==> config.mk <==
export PLATFORM = asap7
export DESIGN_NAME = lsu_mem_ctrl
export DESIGN_NICKNAME = d
export VERILOG_FILES = /design/src/rtl/lsu_pkg.sv /design/src/rtl/lsu_ld_align.sv /design/src/rtl/lsu_mem_ctrl.sv
export SDC_FILE = /design/constraint.sdc
export NUM_CORES = 1
export LEC_CHECK = 0
export CAP_MARGIN = 20
export CORE_UTILIZATION = 63
export CORNER = TC
export DETAILED_ROUTE_END_ITERATION = 6
export DONT_BUFFER_PORTS = 1
export PLACE_DENSITY = 0.89
export SLEW_MARGIN = 20
export SYNTH_ARGS = -nofsm -noshare
export SYNTH_HDL_FRONTEND = slang
export SYNTH_SLANG_ARGS = --single-unit
export TNS_END_PERCENT = 50
==> constraint.sdc <==
# times in ps, capacitances in fF
create_clock -name i_clk -period 350 [get_ports i_clk]
set_input_delay 0 -clock i_clk [delete_from_list [all_inputs] [get_ports i_clk]]
set_output_delay 0 -clock i_clk [all_outputs]
set_load 5 [all_outputs]
==> src/rtl/lsu_pkg.sv <==
// Shared types and constants for the load/store unit.
//   ld_rewrite_e : decoded load code (byte/half/word, signed/unsigned, none)
//   st_rewrite_e : decoded store code (byte/half/word, none)
//   lsu_state_e  : transaction FSM states
//   BMASK_*      : base byte-enable patterns, shifted by the byte offset
package lsu_pkg;

  typedef enum logic [2:0] {
    LB      = 3'd0,
    LH      = 3'd1,
    LW      = 3'd2,
    LBU     = 3'd3,
    LHU     = 3'd4,
    LD_NONE = 3'd5
  } ld_rewrite_e;

  typedef enum logic [1:0] {
    SB      = 2'd0,
    SH      = 2'd1,
    SW      = 2'd2,
    ST_NONE = 2'd3
  } st_rewrite_e;

  typedef enum logic [1:0] {
    IDLE = 2'd0,
    REQ  = 2'd1,
    RESP = 2'd2
  } lsu_state_e;

  localparam logic [3:0] BMASK_B = 4'b0001;
  localparam logic [3:0] BMASK_H = 4'b0011;
  localparam logic [3:0] BMASK_W = 4'b1111;

endpackage

==> src/rtl/lsu_ld_align.sv <==
// Load data formatter: picks the addressed byte/half out of a read word and
// sign- or zero-extends it. Purely combinational so it can sit on any read path.
//   rdata_i : raw 32-bit read word
//   off_i   : byte offset of the access within the word
//   code_i  : load code
//   data_o  : formatted 32-bit load result
module lsu_ld_align
  import lsu_pkg::*;
(
  input  logic [31:0]  rdata_i,
  input  logic [1:0]   off_i,
  input  ld_rewrite_e  code_i,
  output logic [31:0]  data_o
);

  logic [7:0]  byte_v;
  logic [15:0] half_v;

  always_comb begin
    byte_v = rdata_i[7:0];
    case (off_i)
      2'd0:    byte_v = rdata_i[7:0];
      2'd1:    byte_v = rdata_i[15:8];
      2'd2:    byte_v = rdata_i[23:16];
      default: byte_v = rdata_i[31:24];
    endcase
    half_v = off_i[1] ? rdata_i[31:16] : rdata_i[15:0];

    data_o = rdata_i;
    case (code_i)
      LB:      data_o = {{24{byte_v[7]}}, byte_v};
      LH:      data_o = {{16{half_v[15]}}, half_v};
      LBU:     data_o = {24'd0, byte_v};
      LHU:     data_o = {16'd0, half_v};
      default: data_o = rdata_i;
    endcase
  end

endmodule

==> src/rtl/lsu_mem_ctrl.sv <==
// Load/store unit: accepts one core request at a time, checks alignment,
// drives a handshaked memory transaction, and returns formatted load data.
//   i_clk, i_reset                 : clock, synchronous active-high reset
//   i_req_vld/o_ready              : core request handshake
//   i_addr, i_st_data              : effective byte address, store data
//   i_ld_rewrite, i_st_rewrite     : decoded load/store codes
//   i_mem_wren, i_rden             : store / load request (store wins if both)
//   o_ld_vld, o_ld_data            : load completion pulse and held result
//   o_st_done                      : store completion pulse
//   o_misalign, o_timeout          : reject / abort pulses
//   o_mem_*, i_mem_ack, i_mem_rdata: memory port
//
// state | meaning
// IDLE  | ready; decode and accept or reject a request
// REQ   | memory request outstanding, waiting for ack or timeout
// RESP  | one-cycle completion pulse (load data valid or store done)
module lsu_mem_ctrl
  import lsu_pkg::*;
#(
  parameter int ADDR_W  = 32,
  parameter int TIMEOUT = 16
) (
  input  logic              i_clk,
  input  logic              i_reset,
  input  logic              i_req_vld,
  input  logic [ADDR_W-1:0] i_addr,
  input  logic [31:0]       i_st_data,
  input  logic [2:0]        i_ld_rewrite,
  input  logic [1:0]        i_st_rewrite,
  input  logic              i_mem_wren,
  input  logic              i_rden,
  output logic              o_ready,
  output logic              o_ld_vld,
  output logic [31:0]       o_ld_data,
  output logic              o_st_done,
  output logic              o_misalign,
  output logic              o_timeout,
  output logic              o_mem_req,
  output logic              o_mem_we,
  output logic [ADDR_W-1:0] o_mem_addr,
  output logic [3:0]        o_mem_bmask,
  output logic [31:0]       o_mem_wdata,
  input  logic              i_mem_ack,
  input  logic [31:0]       i_mem_rdata
);

  localparam int TW = (TIMEOUT > 1) ? $clog2(TIMEOUT) : 1;

  lsu_state_e        state_q, state_d;
  logic [TW-1:0]     timer_q, timer_d;
  logic [ADDR_W-1:0] addr_q, addr_d;
  logic [1:0]        off_q, off_d;
  logic              we_q, we_d;
  logic [3:0]        bmask_q, bmask_d;
  logic [31:0]       wdata_q, wdata_d;
  ld_rewrite_e       ld_code_q, ld_code_d;
  logic [31:0]       ld_data_q, ld_data_d;
  logic              misalign_q, misalign_d;
  logic              timeout_q, timeout_d;

  logic              st_ok, ld_ok, good;
  logic [31:0]       ld_fmt;
  logic [3:0]        st_bmask;
  logic [31:0]       st_wdata;

  lsu_ld_align u_ld_align (
    .rdata_i (i_mem_rdata),
    .off_i   (off_q),
    .code_i  (ld_code_q),
    .data_o  (ld_fmt)
  );

  // Request decode: legality and store lane placement.
  always_comb begin
    st_ok    = 1'b0;
    st_bmask = BMASK_W;
    st_wdata = i_st_data;
    case (st_rewrite_e'(i_st_rewrite))
      SB: begin
        st_ok    = 1'b1;
        st_bmask = BMASK_B << i_addr[1:0];
        st_wdata = {4{i_st_data[7:0]}};
      end
      SH: begin
        st_ok    = ~i_addr[0];
        st_bmask = BMASK_H << i_addr[1:0];
        st_wdata = {2{i_st_data[15:0]}};
      end
      SW:      st_ok = (i_addr[1:0] == 2'b00);
      default: st_ok = 1'b0;
    endcase

    ld_ok = 1'b0;
    case (ld_rewrite_e'(i_ld_rewrite))
      LB, LBU: ld_ok = 1'b1;
      LH, LHU: ld_ok = ~i_addr[0];
      LW:      ld_ok = (i_addr[1:0] == 2'b00);
      default: ld_ok = 1'b0;
    endcase

    good = i_mem_wren ? st_ok : ld_ok;
  end

  always_comb begin
    state_d    = state_q;
    timer_d    = timer_q;
    addr_d     = addr_q;
    off_d      = off_q;
    we_d       = we_q;
    bmask_d    = bmask_q;
    wdata_d    = wdata_q;
    ld_code_d  = ld_code_q;
    ld_data_d  = ld_data_q;
    misalign_d = 1'b0;
    timeout_d  = 1'b0;

    case (state_q)
      IDLE: begin
        if (i_req_vld && (i_mem_wren || i_rden)) begin
          if (good) begin
            state_d   = REQ;
            timer_d   = TW'(TIMEOUT - 1);
            addr_d    = {i_addr[ADDR_W-1:2], 2'b00};
            off_d     = i_addr[1:0];
            we_d      = i_mem_wren;
            bmask_d   = i_mem_wren ? st_bmask : BMASK_W;
            wdata_d   = i_mem_wren ? st_wdata : 32'd0;
            ld_code_d = i_mem_wren ? LD_NONE : ld_rewrite_e'(i_ld_rewrite);
          end else begin
            misalign_d = 1'b1;
          end
        end
      end
      REQ: begin
        // Ack takes priority over the terminal count in the last allowed cycle.
        if (i_mem_ack) begin
          state_d = RESP;
          if (!we_q) ld_data_d = ld_fmt;
        end else if (timer_q == '0) begin
          state_d   = IDLE;
          timeout_d = 1'b1;
        end else begin
          timer_d = timer_q - TW'(1);
        end
      end
      RESP:    state_d = IDLE;
      default: state_d = IDLE;
    endcase
  end

  always_ff @(posedge i_clk) begin
    if (i_reset) begin
      state_q    <= IDLE;
      timer_q    <= '0;
      addr_q     <= '0;
      off_q      <= 2'd0;
      we_q       <= 1'b0;
      bmask_q    <= 4'd0;
      wdata_q    <= 32'd0;
      ld_code_q  <= LB;
      ld_data_q  <= 32'd0;
      misalign_q <= 1'b0;
      timeout_q  <= 1'b0;
    end else begin
      state_q    <= state_d;
      timer_q    <= timer_d;
      addr_q     <= addr_d;
      off_q      <= off_d;
      we_q       <= we_d;
      bmask_q    <= bmask_d;
      wdata_q    <= wdata_d;
      ld_code_q  <= ld_code_d;
      ld_data_q  <= ld_data_d;
      misalign_q <= misalign_d;
      timeout_q  <= timeout_d;
    end
  end

  assign o_ready     = (state_q == IDLE);
  assign o_mem_req   = (state_q == REQ);
  assign o_ld_vld    = (state_q == RESP) && !we_q;
  assign o_st_done   = (state_q == RESP) && we_q;
  assign o_ld_data   = ld_data_q;
  assign o_misalign  = misalign_q;
  assign o_timeout   = timeout_q;
  assign o_mem_we    = we_q;
  assign o_mem_addr  = addr_q;
  assign o_mem_bmask = bmask_q;
  assign o_mem_wdata = wdata_q;

endmodule
# After elaboration in Yosys (flattened, before gate mapping)
# Cells that the tools add are included.
# word_totals
input_bits	107
latchBits	0
rom_bits	0
out_inout_bits	107
ramBits	0
register_bits	112
n_memories	0
elab_cells	81
# classes
div_mod_pow	0
add_sub_neg	1
n_mul	0
bitwise	5
n_lt_le_gt_ge	0
n_eq_ne	18
n_shift	2
reduce_logical	21
muxes	23
# op_table
op	count
32-bit case mux with 4 select lines	1
32-bit case mux with 2 select lines	1
32-bit 2-to-1 mux	1
8-bit case mux with 3 select lines	1
4-bit 2-to-1 mux	5
16-bit 2-to-1 mux	1
4-bit case mux with 2 select lines	2
3-bit by 2-bit equality test with 1-bit output (second input constant)	3
3-bit AND reduction	3
2-bit logical NOT	4
2-bit 2-to-1 mux	4
2-bit by 1-bit equality test with 1-bit output (second input constant)	3
2-bit equality test (second input constant)	3
3-bit by 1-bit equality test with 1-bit output (second input constant)	2
3-bit equality test (second input constant)	2
3-bit logical NOT	2
1-bit case mux with 3 select lines	2
3-bit OR reduction	2
1-bit inverter	5
5-bit AND reduction	1
4-bit logical NOT	1
2-bit by 1-bit inequality test with 1-bit output (second input constant)	2
2-bit inequality test (second input constant)	2
2-bit case mux with 2 select lines	1
11 further kinds	16

# Longest topological paths before layout
# depth
word_depth	7
mapped_depth	8
mapped_depth_nobuf	6

# Modules after synthesis
# Synthesis repeated with hierarchy kept, for this count alone.
# unflattened
cells_unflattened	775
area_unflattened_um2	92.670
# by_module_without_submodules
mod	cells_per_inst	instances	area_per_inst_um2
lsu_mem_ctrl	598	1	74.154
lsu_ld_align	177	1	18.517

# Least setup slack after synthesis
# OpenSTA, ideal clock, no wires.
# synth_timing
path_kind	flip-flop to flip-flop
startpoint	reg off_q[1]
endpoint	reg ld_data_q[31] (netlist: o_ld_data[31])
setup_time_ps	20.5
path_buffers	2
required_time_ps	329.5
setup_slack_ps	76.4
arrival_ps	253.1
path_stages_with_launch	8
cell_sequence	DFFHQNx1 -> INVx2 -> OA211x2 -> OR3x1 -> AO21x1 -> BUFx3 -> BUFx6f -> AOI221x1
# synth_between
elab_chain_cells	3
word_cells_on_any_way	6
# synth_lines
item	line	rtl
start: declaration	lsu_mem_ctrl.sv:52	logic [1:0] off_q, off_d;
start signal: assignment	lsu_mem_ctrl.sv:156	off_q <= 2'd0;
start signal: assignment	lsu_mem_ctrl.sv:168	off_q <= off_d;
2-bit equality test, or another cell as far along	lsu_ld_align.sv:21	case (off_i)
8-bit case mux with 3 select lines	lsu_ld_align.sv:21	
32-bit case mux with 4 select lines (*)	lsu_ld_align.sv:30	case (code_i)
end signal: assignment	lsu_mem_ctrl.sv:173	ld_data_q <= ld_data_d;
end: declaration	lsu_mem_ctrl.sv:57	logic [31:0] ld_data_q, ld_data_d;
# Mark *: on every way between the ends. The rest lies on a longest branch, timed or not.
# A chain may end at the register's enable or synchronous reset.

# Worst setup path in the final report
# layout_timing
startpoint	reg state_q[0]
endpoint	reg ld_data_q[17] (netlist: o_ld_data[17])
# layout_between
elab_chain_cells	2
# layout_lines
item	line	rtl
start: declaration	lsu_mem_ctrl.sv:49	lsu_state_e state_q, state_d;
start signal: assignment	lsu_mem_ctrl.sv:165	state_q <= state_d;
2-bit by 1-bit equality test with 1-bit output	lsu_mem_ctrl.sv:117	case (state_q)
3-bit AND reduction (no line)	-	
# No other way between the ends.

==> results.json <==
{
  "vias": 8158,
  "grt_pass1_vias": 6595,
  "fill_cells": 444,
  "drive_above_1_share_pct": 52.0,
  "final_util_pct": 85.1,
  "critPathRequiredTime_ps": 407,
  "netlist_instances": 693,
  "synth_seq_area_share_pct": 38.3,
  "worstSkewPairLatency_ps": 69,
  "max_freq_mhz": 2970,
  "ys_types": 37,
  "crit_chain": "INVx1 > NAND2x1 > OR3x1 > BUFx3 > AOI21x1 > BUFx2 > AOI221x1 > BUFx2",
  "drv_cap": 0,
  "core_region_area_um2": 131,
  "cts_buffers": 9,
  "crit_path_end_kind": "flip-flop",
  "grt_setup_unrepaired": "false",
  "diodes": 0,
  "rows": 42,
  "setup_tns_ps": 0,
  "drt_iter0_markers": 248,
  "area_growth_pct": 30.7,
  "drc": 0,
  "die_x_um": 13.6,
  "vdd_drop_max_mv": 4.50,
  "crit_fanout": 13,
  "cpLargestDelayFamily": "buffers and inverters",
  "viasPerCell": 7.49,
  "violations": "negative hold slack",
  "routedWlPerCell_um": 2.51,
  "crit_path_start_kind": "flip-flop",
  "clkTransAtPathRegs_ps": 32,
  "portBuffers": 0,
  "whs_ps": -23.7,
  "yosys_warnings": 1,
  "num_io_pins": 214,
  "cts_resized": 0,
  "crit_path_frequent_cell": "BUFx2",
  "power_uw": 968,
  "clock_path_buffers": 2,
  "htree_levels": 3,
  "cpPeakStageDelay_ps": 73,
  "arrival_ps": 394,
  "die_h_um": 13.6,
  "synth_top_area_share_pct": 38.3,
  "yosys.area.top_type": "DFFHQNx1",
  "grt_max_degree": 85,
  "syn_area_um2": 85.3,
  "syn_avg_cell_area_um2": 0.123,
  "hold_path.class": "input port to flip-flop",
  "ys_seq_elements": 112,
  "p_leak_nw": 103,
  "seq_area_um2": 32.7,
  "hpwl_um": 1430,
  "fin_nets": 1108,
  "period_share_pct": 96.1,
  "critPathKind": "flip-flop to flip-flop",
  "ant_nets": 0,
  "cts_setup_buffers": 0,
  "yosys-top-cells-area": "DFFHQNx1, OA211x2, INVx1, NAND2x1, AO21x1",
  "initial_core_util_pct": 65.1,
  "cts_tree": "done",
  "grt_use_total_pct": 13.7,
  "dieArea_um2": 186,
  "slew_violations": 0,
  "status": "finished, violations left",
  "post-route-min-period_ps": 336,
  "path_buf_inv": 4,
  "power_per_cell_area_mw_per_mm2": 8690,
  "slew_headroom_pct": 29.2,
  "finClkSkew_ps": 5.14,
  "hold_viol_final": 30,
  "cts.sinks": 112,
  "multiInputGateArea_um2": 41.9,
  "routed_wl_um": 2740,
  "first_pass_iters": 6,
  "root_buffer": "BUFx4",
  "slowest_stage": "DFFHQNx1",
  "final-setup-viol-count": 0,
  "tightest_slew_ps": 226,
  "overflow": 0,
  "gp_congestion": 0.598,
  "grt_pass1_wl_um": 3220
}
[path summary, 6_finish.rpt]
check	start	to	slack, ps	cells past startpoint
worst max-delay path	state_q[0]	o_ld_data[17]	14	8
worst min-delay path	i_addr[9]	o_mem_addr[9]	-24	3
worst max register to register	state_q[0]	o_ld_data[17]	14	8
worst min register to register	o_ld_data[31]	o_ld_data[31]	62	1
[worst min-delay path, cell delays in order]
cell and delay [ps]:
BUFx2 15, OA211x2 29, BUFx2 19
[per-layer routing]
layer / global-route usage (%) / vias to the layer above / wire [um]
M6: 0 / 2 / 0
M4: 6.65 / 200 / 432
M1: - / 2937 / -
M3: 28.6 / 926 / 1390
M2: 26.6 / 4091 / 726
M7: 0 / - / 4
M5: 5.28 / 2 / 184
[placed cells by master, fill, tap and decap left out, types with 3 or more instances in the layout]
cell type  count
OA211x2       57
OA21x2        37
OAI22x1        8
NOR2x1         5
AO22x1        17
BUFx4          9
AO21x1        53
AOI21x1       15
NAND2x1       63
BUFx3         11
AOI221x1      18
OR2x2          5
BUFx24         3
AND2x2        48
INVx1        140
DFFHQNx1     112
AOI211x1       3
AND3x1        12
BUFx2        335
OR3x1          6
AO32x1        18
OA22x2         5
[registers in the layout, indices dropped and copies added (netlist names)]
register	flops
ld_code_q	3
o_mem_wdata	32
o_timeout	1
off_q	2
o_mem_we	1
o_misalign	1
timer_q	4
o_mem_addr	30
o_ld_data	32
state_q	2
o_mem_bmask	4
[report_power, final]
group | internal [mW] | switching, mW
clock | 0.142 | 0.132
sequential | 0.407 | 0.0170
combinational | 0.124 | 0.146
[timing repair]
action / CTS / global route
hold endpoints to repair: 111 / 101
hold buffers: 152 / 182
endpoints found under the setup margin: 0 / 0
[synth_stat cells]
cell type / n
AND4x1: 2
OR2x2: 5
BUFx6f: 3
OA31x2: 1
AND5x1: 1
NAND2x2: 2
OAI22x1: 8
OR5x1: 1
OAI21x1: 2
TIELOx1: 1
XNOR2x2: 1
AO22x1: 17
NAND3x1: 2
OA22x2: 5
BUFx4f: 1
OR3x1: 6
INVx1: 141
XOR2x2: 1
MAJx2: 1
AO32x1: 18
OA21x2: 37
AO31x2: 1
AOI221x1: 18
AO221x1: 2
BUFx3: 9
NAND2x1: 63
BUFx2: 36
AO21x1: 53
DFFHQNx1: 112
AOI21x1: 15
OA211x2: 57
AND2x2: 48
INVx2: 1
BUFx12f: 2
NOR2x1: 5
AND3x1: 12
AOI211x1: 3
[through the flow]
| step | instance area [um2] | instances | worst slack, ps |
|---|---|---|---|
| 3_5_place_dp | 84.6 | 740 | 53.1 |
| 4_1_cts | 98.2 | 907 | 28.4 |
| 6_report | 111 | 1089 | 13.6 |
| 5_1_grt | 111 | 1089 | 7.41 |
| 2_1_floorplan | 85.3 | 694 | 76.4 |
| 3_3_place_gp | 84.6 | 740 | 65.0 |
[cell families (layout without fill, tap and decap cells)]
family	count (synthesis)	count (layout)	synth area share [%]
AOI/OAI and AO/OA	237	237	33.1
xor gates and xnor gates	2	2	0.376
adders and majority gates	1	1	0.154
buffers and inverters	193	504	12.6
DFF	112	112	38.3
other	1	2	0.0513
and+or+nand+nor	147	147	15.5
[cell type report]
| type | count | area share [%] |
|---|---|---|
| clock buffers | 14 | 2.17 |
| flip-flops and latches | 112 | 29.3 |
| multi-input cells | 387 | 37.6 |
| inverters | 142 | 5.60 |
| tie cells | 2 | 0.0785 |
| repair buffers | 347 | 23.0 |
| clock inverters | 1 | 0.0915 |
| well taps | 84 | 2.20 |
Note: power is estimated with default switching activity, not from simulation.
